<file path="src/rtl/boot_load_ctrl_if.sv">
// Byte-link and imem write-port bundle for boot_load_ctrl.
// master = controller side, slave = link source / imem side.
interface boot_load_ctrl_if #(
  parameter int ADDR_WIDTH = 6
);
  logic                  rx_valid;
  logic [7:0]            rx_data;
  logic                  rx_ready;
  logic                  imem_we;
  logic [ADDR_WIDTH-1:0] imem_addr;
  logic [31:0]           imem_wdata;

  modport master (
    input  rx_valid, rx_data,
    output rx_ready, imem_we, imem_addr, imem_wdata
  );

  modport slave (
    output rx_valid, rx_data,
    input  rx_ready, imem_we, imem_addr, imem_wdata
  );
endinterface

</file>
<file path="src/rtl/boot_load_ctrl.sv">
// Boot loader: holds the core in reset, streams a LE length-prefixed image into imem, then releases it.
// Build macro BOOT_CHECKSUM_EN adds a trailing 8-bit payload checksum byte and the CHECK state.
module boot_load_ctrl #(
  parameter int ADDR_WIDTH = 6
) (
  input  logic             clk,
  input  logic             reset,
  input  logic             start,
  boot_load_ctrl_if.master bus,
  output logic             core_reset,
  output logic             done,
  output logic             error
);
  localparam int CW = ADDR_WIDTH + 1;
  localparam logic [CW-1:0] MAX_WORDS = {1'b1, {ADDR_WIDTH{1'b0}}};
  localparam logic [CW-1:0] ONE_W     = {{ADDR_WIDTH{1'b0}}, 1'b1};

  typedef enum logic [2:0] {
    IDLE, LEN, LOAD, RUN, ERR
`ifdef BOOT_CHECKSUM_EN
    , CHECK
`endif
  } state_t;

  state_t                state_q, state_d;
  logic [23:0]           acc_q, acc_d;
  logic [1:0]            bcnt_q, bcnt_d;
  logic [CW-1:0]         widx_q, widx_d;
  logic [CW-1:0]         nwords_q, nwords_d;
  logic                  settle_q, settle_d;
  logic                  rx_ready_q, rx_ready_d;
  logic                  we_q, we_d;
  logic [ADDR_WIDTH-1:0] addr_q, addr_d;
  logic [31:0]           wdata_q, wdata_d;
  logic                  core_reset_q, core_reset_d;
  logic                  done_q, done_d;
  logic                  error_q, error_d;
`ifdef BOOT_CHECKSUM_EN
  logic [7:0]            sum_q, sum_d;
`endif

  logic        fire;
  logic [31:0] word;

  // acc_q holds the previous three bytes; word is the full LE word on the 4th byte
  assign fire = bus.rx_valid & rx_ready_q;
  assign word = {bus.rx_data, acc_q};

  always_comb begin
    state_d  = state_q;
    acc_d    = acc_q;
    bcnt_d   = bcnt_q;
    widx_d   = widx_q;
    nwords_d = nwords_q;
    we_d     = 1'b0;
    addr_d   = addr_q;
    wdata_d  = wdata_q;
`ifdef BOOT_CHECKSUM_EN
    sum_d    = sum_q;
`endif
    unique case (state_q)
      IDLE, RUN, ERR: begin
        if (start) begin
          state_d  = LEN;
          acc_d    = '0;
          bcnt_d   = '0;
          widx_d   = '0;
          nwords_d = '0;
`ifdef BOOT_CHECKSUM_EN
          sum_d    = '0;
`endif
        end
      end
      LEN: begin
        if (fire) begin
          acc_d  = word[31:8];
          bcnt_d = bcnt_q + 2'd1;
          if (bcnt_q == 2'd3) begin
            if ((word[31:CW] != '0) || (word[CW-1:0] == '0) || (word[CW-1:0] > MAX_WORDS)) begin
              state_d = ERR;
            end else begin
              state_d  = LOAD;
              nwords_d = word[CW-1:0];
            end
          end
        end
      end
      LOAD: begin
        if (fire) begin
          acc_d  = word[31:8];
          bcnt_d = bcnt_q + 2'd1;
`ifdef BOOT_CHECKSUM_EN
          sum_d  = sum_q + bus.rx_data;
`endif
          if (bcnt_q == 2'd3) begin
            we_d    = 1'b1;
            addr_d  = widx_q[ADDR_WIDTH-1:0];
            wdata_d = word;
            widx_d  = widx_q + ONE_W;
            if (widx_q == nwords_q - ONE_W) begin
`ifdef BOOT_CHECKSUM_EN
              state_d = CHECK;
`else
              state_d = RUN;
`endif
            end
          end
        end
      end
`ifdef BOOT_CHECKSUM_EN
      CHECK: begin
        if (fire) state_d = (bus.rx_data == sum_q) ? RUN : ERR;
      end
`endif
      default: state_d = IDLE;
    endcase

    rx_ready_d = (state_d == LEN) || (state_d == LOAD);
`ifdef BOOT_CHECKSUM_EN
    if (state_d == CHECK) rx_ready_d = 1'b1;
`endif
    done_d  = (state_d == RUN);
    error_d = (state_d == ERR);
    // core leaves reset only on the second consecutive RUN cycle, after the last imem write commits
    settle_d     = (state_q == RUN) && (state_d == RUN);
    core_reset_d = !(settle_d && settle_q);
  end

  always_ff @(posedge clk or negedge reset) begin
    if (!reset) begin
      state_q      <= IDLE;
      acc_q        <= '0;
      bcnt_q       <= '0;
      widx_q       <= '0;
      nwords_q     <= '0;
      settle_q     <= 1'b0;
      rx_ready_q   <= 1'b0;
      we_q         <= 1'b0;
      addr_q       <= '0;
      wdata_q      <= '0;
      core_reset_q <= 1'b1;
      done_q       <= 1'b0;
      error_q      <= 1'b0;
`ifdef BOOT_CHECKSUM_EN
      sum_q        <= '0;
`endif
    end else begin
      state_q      <= state_d;
      acc_q        <= acc_d;
      bcnt_q       <= bcnt_d;
      widx_q       <= widx_d;
      nwords_q     <= nwords_d;
      settle_q     <= settle_d;
      rx_ready_q   <= rx_ready_d;
      we_q         <= we_d;
      addr_q       <= addr_d;
      wdata_q      <= wdata_d;
      core_reset_q <= core_reset_d;
      done_q       <= done_d;
      error_q      <= error_d;
`ifdef BOOT_CHECKSUM_EN
      sum_q        <= sum_d;
`endif
    end
  end

  assign bus.rx_ready   = rx_ready_q;
  assign bus.imem_we    = we_q;
  assign bus.imem_addr  = addr_q;
  assign bus.imem_wdata = wdata_q;
  assign core_reset     = core_reset_q;
  assign done           = done_q;
  assign error          = error_q;
endmodule

</file>
<file path="src/flat_wrapper.sv">
// flat-port wrapper written by rule: the top's interface ports become plain ports
module boot_load_ctrl_flat 
#(
  parameter int ADDR_WIDTH = 6
)
  (clk, reset, start, core_reset, done, error, bus_rx_valid, bus_rx_data, bus_rx_ready, bus_imem_we, bus_imem_addr, bus_imem_wdata);
  boot_load_ctrl_if #(.ADDR_WIDTH(ADDR_WIDTH)) bus_i ();
  input  logic clk;
  input  logic reset;
  input  logic start;
  output logic core_reset;
  output logic done;
  output logic error;
  input wire logic [$bits(bus_i.rx_valid)-1:0] bus_rx_valid;
  input wire logic [$bits(bus_i.rx_data)-1:0] bus_rx_data;
  output wire logic [$bits(bus_i.rx_ready)-1:0] bus_rx_ready;
  output wire logic [$bits(bus_i.imem_we)-1:0] bus_imem_we;
  output wire logic [$bits(bus_i.imem_addr)-1:0] bus_imem_addr;
  output wire logic [$bits(bus_i.imem_wdata)-1:0] bus_imem_wdata;
  assign bus_i.rx_valid = bus_rx_valid;
  assign bus_i.rx_data = bus_rx_data;
  assign bus_rx_ready = bus_i.rx_ready;
  assign bus_imem_we = bus_i.imem_we;
  assign bus_imem_addr = bus_i.imem_addr;
  assign bus_imem_wdata = bus_i.imem_wdata;
  boot_load_ctrl #(.ADDR_WIDTH(ADDR_WIDTH)) u_core (.clk(clk), .reset(reset), .start(start), .bus(bus_i), .core_reset(core_reset), .done(done), .error(error));
endmodule
</file>
<file path="config.mk">
export PLATFORM = ihp-sg13g2
export DESIGN_NAME = boot_load_ctrl_flat
export DESIGN_NICKNAME = d
export VERILOG_FILES = /design/src/rtl/boot_load_ctrl_if.sv /design/src/rtl/boot_load_ctrl.sv /design/src/flat_wrapper.sv
export SDC_FILE = /design/constraint.sdc
export NUM_CORES = 1
export LEC_CHECK = 0
export BUFFER_PORTS_ARGS = -buffer_cell sg13g2_buf_4
export CAP_MARGIN = 20
export CORE_UTILIZATION = 50
export DETAILED_ROUTE_END_ITERATION = 16
export HOLD_SLACK_MARGIN = 0.02
export PLACE_DENSITY = 0.73
export SYNTH_ARGS = -nofsm -noshare
export SYNTH_HDL_FRONTEND = slang
export SYNTH_SLANG_ARGS = --single-unit
</file>
<file path="constraint.sdc">
create_clock -name clk -period 3.4 [get_ports clk]
set_clock_uncertainty 0.15 [all_clocks]
set_input_delay 0.17 -clock clk [delete_from_list [all_inputs] [get_ports clk]]
set_output_delay 0.17 -clock clk [all_outputs]
set_load 0.05 [all_outputs]
</file>
# Yosys cells after proc, flatten, opt, wreduce, memory -nomap -nowiden
# Cells that the tools add are included.
word_totals:
  regBits: 87
  wordCells: 78
  input_bits: 12
  output_inout_bits: 43
op_classes:
  reduce_logical: 18
  n_addsub: 3
  n_lt_le_gt_ge: 1
  n_eq_ne: 17
  mux: 25
  n_bitwise: 1
ops:
  columns: ["operator", "n"]
  rows:
  - ["$mux 24", 2]
  - ["$pmux 24 s2", 1]
  - ["$mux 7", 6]
  - ["$pmux 7 s2", 2]
  - ["$reduce_bool 25->1", 1]
  - ["$mux 3", 7]
  - ["$eq 3x2->1 const B", 4]
  - ["$ne 2x1->1 const B", 5]
  - ["$pmux 3 s3", 1]
  - ["$add 7x1->7 const B", 1]
  - ["$eq 7x7->1", 1]
  - ["$gt 7x7->1 const B", 1]
  - ["$logic_not 7->1", 1]
  - ["$sub 7x1->7 const B", 1]
  - ["$eq 3x1->1 const B", 2]
  - ["$eq 3x3->1 const B", 2]
  - ["$reduce_and 3->1", 2]
  - ["$reduce_bool 2->1", 3]
  - ["$reduce_and 5->1", 1]
  - ["$mux 2", 2]
  - ["$ne 2x2->1 const B", 2]
  - ["$pmux 2 s2", 1]
  - ["$reduce_and 4->1", 1]
  - ["$logic_not 3->1", 1]
  - ["9 further kinds", 14]

# Logic depth before layout (Yosys ltp)
# Gate-level depths: netlist of run 1.
logic_depth:
  ltp_word: 11
  depth_mapped: 7
  mapped_depth_nobuf: 6

# Worst setup path before layout of run 1
# OpenSTA, ideal clock, no wires.
synth_path:
  kind: "flip-flop to flip-flop"
  start: "reg u_core.rx_ready_q, in the netlist u_core.bus.rx_ready"
  end: "reg u_core.widx_q[6]"
  required_time_ps: 3133
  t_arrival_ps: 1329
  path_stages_with_launch: 8
  setup_time_ps: 117
  n_path_buf: 1
  setup_slack_ps: 1803
  synth_period_minus_slack_ps: 1597
  cell_sequence: "dfrbpq_1 > nand4_1 > nor3_2 > buf_2 > and4_2 > nand4_1 > xnor2_1 > and2_1"
synth_via:
  elab_chain_cells: 3
synth_rtl:
  columns: ["element", "line_no", "source"]
  rows:
  - ["start, declared", "boot_load_ctrl.sv:31", "logic rx_ready_q, rx_ready_d;"]
  - ["start signal, assigned", "boot_load_ctrl.sv:154", "rx_ready_q <= rx_ready_d;"]
  - ["$and 1x1->1", "boot_load_ctrl.sv:46", "assign fire = bus.rx_valid & rx_ready_q;"]
  - ["$ne 2x1->1 (no source line)", null, null]
  - ["$reduce_and 4->1 (no source line)", null, null]
  - ["end signal, assigned", "boot_load_ctrl.sv:151", "widx_q <= widx_d;"]
  - ["end, declared", "boot_load_ctrl.sv:28", "logic [CW-1:0] widx_q, widx_d;"]
# Every way passes these cells.
# A chain may end at the register's enable or synchronous reset.

# Final worst setup path of run 1
layout_path:
  start: "reg u_core.state_q[1]"
  end: "reg u_core.acc_q[15]"
layout_via:
  elab_chain_cells: 4
  elab_cells_between_ends: 12
  cone_classes: "6 x eq/ne; 1 x mux; 5 x reduce/logical"
layout_rtl:
  columns: ["element", "line_no", "source"]
  rows:
  - ["start, declared", "boot_load_ctrl.sv:25", "state_t state_q, state_d;"]
  - ["start signal, assigned", "boot_load_ctrl.sv:148", "state_q <= state_d;"]
  - ["$eq 3x3->1 (tied with other cells)", "boot_load_ctrl.sv:61", "unique case (state_q)"]
  - ["$reduce_or 3->1 / $reduce_or 2->1 (equally long branches)", null, null]
  - ["$ne 2x2->1 (no source line) (tied with other cells)", null, null]
  - ["$reduce_and 3->1 (no source line)", null, null]
  - ["end signal, assigned", "boot_load_ctrl.sv:132", "acc_q <= '0;"]
  - ["end signal, assigned", "boot_load_ctrl.sv:149", "acc_q <= acc_d;"]
  - ["end, declared", "boot_load_ctrl.sv:26", "logic [23:0] acc_q, acc_d;"]
# Several ways; a longest one is shown, not always the timed one.

==> results of run 1 <==
==> cell type report <==
| cell class | instances | area, µm² |
|---|---|---|
| Timing Repair Buffer | 94 | 1165 |
| Fill cell | 624 | 4850 |
| Multi-Input combinational cell | 213 | 2357 |
| Clock buffer | 17 | 391.9 |
| Sequential cell | 86 | 4213 |
| Inverter | 16 | 87.09 |
| Clock inverter | 10 | 54.43 |
==> power breakdown <==
part	switching [µW]	internal (µW)	total, µW
logic	174	119	293
registers	95.8	1560	1660
clock network	254	363	618
total	524	2040	2570
==> Yosys cell counts <==
master	number	area share, %
xor2_1	10	2.1
a21o_1	8	1.5
inv_1	16	1.3
nand2_1	47	5.0
buf_1	13	1.4
a221oi_1	1	0.21
and2_1	2	0.27
nand3b_1	2	0.38
nor3_2	1	0.24
nand2_2	1	0.16
nor2_1	14	1.5
nand2b_1	2	0.27
or2_1	2	0.27
xnor2_1	3	0.64
and3_1	2	0.38
nand3_1	8	1.1
o21ai_1	33	4.4
nor3_1	12	1.6
and4_2	1	0.24
nor2b_1	6	0.80
mux2_1	41	11
nand4_1	4	0.64
a21oi_1	4	0.54
dfrbpq_1	86	62
buf_2	2	0.27
and4_1	1	0.21
nor4_1	8	1.3
==> what timing repair did <==
action,CTS,global route
hold buffers,10,0
hold endpoints to repair,23,0
setup endpoints to repair,0,0
==> critical path: cells and delay by family (launching register included) <==
family / cells / cell delay, ns
AO/OA/AOI/OAI: 1 / 0.05
flip-flops: 1 / 0.23
AND/OR/NAND/NOR: 2 / 0.36
buffers and inverters: 4 / 0.70
XOR/XNOR: 1 / 0.13
==> registers in the layout, summed over array words and instances, names as in the netlist <==
signal,count
u_core.acc_q,24
u_core.bcnt_q,2
u_core.bus.imem_addr,6
u_core.bus.imem_wdata,32
u_core.bus.imem_we,1
u_core.bus.rx_ready,1
u_core.core_reset,1
u_core.done,1
u_core.error,1
u_core.nwords_q,7
u_core.settle_q,1
u_core.state_q,2
u_core.widx_q,7
==> path summary, 6_finish.rpt <==
kind,cells after the start,startpoint,endpoint
max in group asynchronous,6,reset,u_core.bus.imem_addr[2]
max reg2reg,8,u_core.state_q[1],u_core.acc_q[15]
min in group asynchronous,2,reset,u_core.acc_q[0]
max,8,u_core.state_q[1],u_core.acc_q[15]
min,4,bus_rx_valid,u_core.bcnt_q[1]
min reg2reg,1,u_core.settle_q,u_core.core_reset
==> cell families after synthesis <==
group,count (synthesis),share of synthesized area (%)
buffers and inverters,31,2.948
and+or+nand+nor,113,14.37
muxes,41,10.99
xor gates and xnor gates,13,2.787
AOI/OAI and AO/OA,46,6.674
DFF,86,62.24
==> per-layer routing <==
layer / wire [µm] / global-route usage, % / vias to the layer above
Metal5: 0 / 0 / -
Metal3: 4982 / 10.84 / 65
Metal2: 6051 / 18.40 / 1207
Metal1: - / - / 1402
Metal4: 352 / 0 / 0
==> per-stage QoR <==
step	hold slack, ns	cells	power (µW)	area, µm²	utilization, %
after floorplan	0.08538	330	1835	6770	-
after detailed placement	0.1128	399	1954	7659	58.38
after CTS	0.03773	436	2583	8268	63.03
after global routing	0.04272	436	2674	8268	63.03
final	0.04316	436	2569	8268	63.03
after global placement	0.1060	399	1946	7659	58.38
==> flow_summary.ini, run 1 <==
[outcome]
status = finished with violations
violations = fanout limit

[grt]
grt_pass1_wl_mm = 18.59
grt_usage_pct = 7.080
antenna_found_initial = 0
grt_pass1_vias = 2775
grt.overflow.total = 0
grt_max_degree = 17

[logic_synthesis]
synthesis.area_um2 = 6770
syn-num-nets = 342
syn-instance-count = 330
synth-seq-cells = 86
yosys_warnings = 1
syn_avg_cell_area_um2 = 20.51
synth_cell_types = 27
synth_seq_area_share_pct = 62.24

[sta]
setup_ws_ns = 1.641
fin_crit_ns = 1.759
tns_ns = 0
finalHoldViolations = 0
worst_pin_slew_ns = 0.4322
fanout_violations = 1
grt_setup_unrepaired = no
report.final.slew_viol_count = 0
maxSlewHeadroom_pct = 82.76
min_period_over_period_pct = 51.74
setup_viol = 0
clock.fmax_ghz = 0.5685

[worst_hold_path]
min_path_type = in2reg

[run]
cap_violations = 0

[clocking]
cts_setup_buffers = 0
cts-root-buf = buf_4
cts_max_level = 4
path_clk_slew_ns = 0.03
cts.sinks = 86
cts_tree = built
cts_resized = 0
clk_latency_ns = 0.33
clk_path_buf_depth = 2
numCtsBuffers = 17

[drt]
wire_per_inst_um = 26.11
routed_wl_mm = 11.39
drc = 0
vias_per_cell = 6.133
vias = 2674
drt_iter0_drc = 172
drtPass1Iterations = 4
ant_nets = 0

[placed_design]
dp_hpwl_mm = 8.755
portBuffers = 54
place_congestion = 0.4966
preCtsSetupSlack_ns = 1.658

[floorplanning]
fp.dieH_um = 151.4
die_x_um = 151.4
taps = 0
dieArea_um2 = 22910
core_um2 = 13120
start_util_pct = 51.60
rows = 30
ios = 55

[layout]
drive_gt1_share_pct = 16.97
diodes = 0
syn2layout_area_growth_pct = 22.14
mostFrequentLayoutCells = 86 x dfrbpq_1, 55 x buf_4, 47 x nand2_1
final_common_cell = dfrbpq_1
fin_nets = 440

[power]
cellLeakagePower_uw = 0.3628
ir_drop_v = 0.002900
power_density_nw_per_um2 = 310.7

[worst_setup_path]
critPathCaptureType = flop
slowest_delay_ns = 0.27
critPathKind = reg2reg
crit_arrival_ns = 1.81
start_kind = flop
crit_chain = xor2_1 > and4_1 > buf_1 > buf_1 > buf_1 > buf_1 > nand2_1 > o21ai_1
cp_max_fo = 8
slowest_stage = and4_1
rrSetupSlack_ns = 1.64
cp_common_cell = buf_1
required_ns = 3.45
Power figures use the tool's default switching activity.
==> run 2: changes to the inputs <==
- PLACE_DENSITY: 0.73 -> 0.76
- clock period: 3.4 -> 1.5 ns (I/O delays scaled with it)
==> run 2 against run 1 <==
The flow still finishes with violations (fanout limit). Sequential share of layout area down 1.5 points. First-iteration DRC count down 3.5%. Clock power up 120%. Combinational power rose to 2.6 times the previous value. Count of clock-buffer cells in the layout unchanged. Cell count up 4.6%. Design area up 3.1%. Fmax up 24%.
==> flow_summary.ini, run 2 (same netlist as run 1, synthesis figures left out) <==
[clocking]
cts.sinks = 86
cts-root-buf = buf_4
clk_latency_ns = 0.33
numCtsBuffers = 17
clk_path_buf_depth = 2
cts_tree = built
cts_max_level = 4
path_clk_slew_ns = 0.03

[drt]
vias_per_cell = 5.947
drtPass1Iterations = 4
drc = 0
drt_iter0_drc = 166
wire_per_inst_um = 24.95
ant_nets = 0
routed_wl_mm = 11.38
vias = 2712

[layout]
mostFrequentLayoutCells = 85 x dfrbpq_1, 61 x buf_4, 47 x nand2_1
diodes = 0
post-route-util_pct = 64.99
fin_area_um2 = 8526
fin_cells = 456
num-fill-cells = 618
final_common_cell = dfrbpq_1
drive_gt1_share_pct = 19.74
syn2layout_area_growth_pct = 25.94
fin_nets = 460
largest_reg_flops = 32

[sta]
setup_viol = 0
fin_crit_ns = 1.418
min_period_over_period_pct = 94.56
maxSlewHeadroom_pct = 89.04
worst_pin_slew_ns = 0.2748
fanout_violations = 1
tns_ns = 0
finalHoldViolations = 0
report.final.slew_viol_count = 0
clock.fmax_ghz = 0.7050
setup_ws_ns = 0.08161

[placed_design]
dp_hpwl_mm = 8.753
place_congestion = 0.4832
placed_cell_area_um2 = 7842
placed_cells = 416
portBuffers = 54
preCtsSetupSlack_ns = 0.05233

[grt]
grt_max_degree = 17
antenna_found_initial = 0
grt.overflow.total = 0
grt_pass1_vias = 2870
grt_pass1_wl_mm = 18.77
grt_usage_pct = 7.042

[worst_setup_path]
required_ns = 1.56
rr_endpoint = u_core.nwords_q[3]
cp-startpoint = u_core.acc_q[10]
reg2reg_depth = 8
rrSetupSlack_ns = 0.08
crit_arrival_ns = 1.48
cp_max_fo = 7
critPathKind = reg2reg
reg2reg_from = u_core.acc_q[10]
critPathCaptureType = flop
start_kind = flop

[worst_hold_path]
min_from = u_core.settle_q
min_path_cells = 1
min_path_type = reg2reg
holdPathEnd = u_core.core_reset

[floorplanning]
core_um2 = 13120
dieArea_um2 = 22910
fp.dieH_um = 151.4
ios = 55
taps = 0
rows = 30
die_x_um = 151.4
start_util_pct = 51.60

[power]
power_density_nw_per_um2 = 689.2
cellLeakagePower_uw = 0.3512
ir_drop_v = 0.007759

[run]
cap_violations = 0

[outcome]
status = finished with violations
violations = fanout limit
-- run 2: cell types whose count changed in the layout (fill, tap and decap cells not counted), sizes merged --
cell,previous run,this run
buf,101,120
dlygate4sd3,10,11
-- run 2: repair_timing --
| action | in CTS | in global routing |
|---|---|---|
| setup buffers | 0 | 3 |
| endpoints found under the hold margin | 45 | 0 |
| hold buffers | 11 | 0 |
| setup endpoints to repair | 0 | 29 |
| resized for setup | 0 | 5 |
-- run 2: area by class of cell --
cell class              instances  area (µm²)  share of cell area, %
clock buffers                  17       391.9                  4.597
flip-flops and latches         86        4215                  49.44
inverters                      16       87.09                  1.021
clock inverters                10       54.43                 0.6384
multi-input cells             213        2373                  27.84
repair buffers                114        1404                  16.47
-- run 2: power by group --
part           internal, µW  total [µW]  switching (µW)
Clock                   823        1390             569
Sequential             3540        3740             193
Combinational           324         748             424
Total                  4690        5880            1190
-- run 2: through the flow --
stage	hold WS (ns)	power, µW
after CTS	0.1027	5889
after floorplan	-0.009617	4161
after global routing	0.1107	6113
after global placement	0.09292	4449
after detailed placement	0.09468	4472
final	0.1070	5876
-- run 2: how the worst max path moves through the flow --
| stage | to | slack (ns) | depth (start not counted) |
|---|---|---|---|
| detailed placement | u_core.nwords_q[3] | 0.05 | 7 |
| global placement | u_core.bus.rx_ready | 0.08 | 6 |
| floorplan | u_core.widx_q[6] | 0.01 | 7 |
| CTS | u_core.nwords_q[3] | 0.04 | 7 |
| finish | u_core.nwords_q[3] | 0.08 | 8 |
| global route | u_core.nwords_q[3] | -0.06 | 8 |
-- run 2: critical path, stage by stage, from the launching register on --
cell,delay [ns]
dfrbpq_1,0.20
nor4_1,0.18
nand4_1,0.16
nor4_1,0.19
buf_2,0.14
o21ai_1,0.08
buf_4,0.10
nand2_1,0.04
o21ai_1,0.05
-- run 2: routing by layer --
layer | routed length [µm] | track usage, % | vias up | share of wire (%)
Metal1 | - | - | 1444 | -
Metal2 | 6348 | 18.87 | 1205 | 56
Metal3 | 4662 | 10.26 | 63 | 41
Metal4 | 368 | 0.1183 | 0 | 3.2
Metal5 | 0 | 0 | - | 0
==> run 3: changes to the inputs <==
- PLACE_DENSITY: 0.76 -> not set
- PLACE_DENSITY_LB_ADDON: not set -> 0.1
==> run 3 against run 2 <==
The run still ends with fanout limit unresolved. Sequential share of layout area down 0.34 points. Critical path depth shrank 2. Design area grew 0.70%. First-iteration DRC count grew 7.8%. Setup slack got worse by 0.013 ns. Flip-flop and latch count is the same. Utilization rose by 0.46 points. Non-clock buffer count increased by 8. Cell count rose by 1.8%. Fmax fell by 0.92%. Power is 0.76% higher. Die area unchanged.
==> flow_summary.ini, run 3 (same netlist as run 1, synthesis figures left out) <==
[layout]
final_common_cell = dfrbpq_1
largest_reg_flops = 32
fin_cells = 464
syn2layout_area_growth_pct = 26.83
mostFrequentLayoutCells = 85 x dfrbpq_1, 57 x buf_4, 47 x nand2_1
diodes = 0
num-fill-cells = 613
fin_nets = 468
drive_gt1_share_pct = 20.04
post-route-util_pct = 65.45

[outcome]
violations = fanout limit
status = finished with violations

[placed_design]
preCtsSetupSlack_ns = 0.006189
placed_cells = 425
place_congestion = 0.4684
portBuffers = 54
dp_hpwl_mm = 8.891

[drt]
routed_wl_mm = 11.65
vias = 2704
vias_per_cell = 5.828
drc = 0
wire_per_inst_um = 25.12
drtPass1Iterations = 4
drt_iter0_drc = 179
ant_nets = 0

[sta]
tns_ns = 0
setup_viol = 0
clock.fmax_ghz = 0.6985
min_period_over_period_pct = 95.44
setup_ws_ns = 0.06841
finalHoldViolations = 0
fanout_violations = 1
worst_pin_slew_ns = 0.3471
maxSlewHeadroom_pct = 86.16
report.final.slew_viol_count = 0
fin_crit_ns = 1.432

[grt]
grt_max_degree = 17
grt_pass1_vias = 2864
antenna_found_initial = 0
grt_pass1_wl_mm = 18.84
grt.overflow.total = 0
grt_usage_pct = 7.217

[floorplanning]
dieArea_um2 = 22910
ios = 55
rows = 30
die_x_um = 151.4
taps = 0
fp.dieH_um = 151.4
core_um2 = 13120
start_util_pct = 51.60

[worst_setup_path]
start_kind = flop
rrSetupSlack_ns = 0.07
cp_max_fo = 3
reg2reg_depth = 6
rr_endpoint = u_core.bus.rx_ready
required_ns = 1.56
critPathCaptureType = flop
critPathKind = reg2reg
reg2reg_from = u_core.nwords_q[0]
crit_arrival_ns = 1.49

[worst_hold_path]
min_from = u_core.settle_q
holdPathEnd = u_core.core_reset
min_path_type = reg2reg
min_path_cells = 1

[clocking]
cts_tree = built
cts_max_level = 4
cts-root-buf = buf_4
path_clk_slew_ns = 0.03
clk_path_buf_depth = 2
cts.sinks = 86
numCtsBuffers = 17
clk_latency_ns = 0.34

[power]
cellLeakagePower_uw = 0.3459
ir_drop_v = 0.008597
power_density_nw_per_um2 = 689.6
p_total_uw = 5921

[run]
cap_violations = 0
==> run 3: per-stage QoR <==
step           hold slack, ns  area [µm²]
3_5_place_dp          0.09779        7904
5_1_grt                0.1207        8586
6_report               0.1196        8586
2_1_floorplan       -0.009617        6771
3_3_place_gp          0.09848        7904
4_1_cts                0.1216        8544
==> run 3: repair_timing <==
item / CTS / global route
hold buffers: 11 / 0
setup endpoints to repair: 3 / 14
hold endpoints to repair: 36 / 0
pin swaps: 1 / 3
resized for setup: 0 / 6
setup buffers: 1 / 0
==> run 3: per-layer routing <==
metal | vias up | global-route usage, % | wire length (µm)
Metal5 | - | 0 | 0
Metal4 | 0 | 0 | 99
Metal3 | 26 | 10.65 | 4821
Metal2 | 1209 | 19.28 | 6733
Metal1 | 1469 | - | -
==> run 3: power by group <==
part | switching [µW] | total (µW) | internal (µW)
logic | 448 | 773 | 325
registers | 188 | 3730 | 3540
clock network | 593 | 1420 | 825
==> run 3: how the worst max path moves through the flow <==
| stage | startpoint | endpoint | depth (start not counted) |
|---|---|---|---|
| finish | u_core.nwords_q[0] | u_core.bus.rx_ready | 6 |
| global route | u_core.acc_q[23] | u_core.nwords_q[1] | 8 |
| CTS | u_core.acc_q[23] | u_core.bus.rx_ready | 6 |
| detailed placement | u_core.acc_q[23] | u_core.nwords_q[5] | 7 |
| global placement | u_core.acc_q[23] | u_core.nwords_q[2] | 7 |
| floorplan | u_core.bus.rx_ready | u_core.widx_q[6] | 7 |
==> run 3: worst max-delay path, stage by stage (launching register included) <==
cell and delay (ns):
dfrbpq_1 0.18, nor4_1 0.32, xnor2_1 0.17, nand3_1 0.10
nor2_1 0.09, a21oi_1 0.15, xor2_1 0.13
==> run 3: layout make-up <==
type                       instances  area [µm²]  share of cell area (%)
clock buffer                      17       391.9                   4.565
timing repair buffer             122        1441                   16.78
multi-input combinational        213        2397                   27.92
clock inverter                    10       54.43                  0.6340
inverter                          16       87.09                   1.014
sequential                        86        4215                   49.09
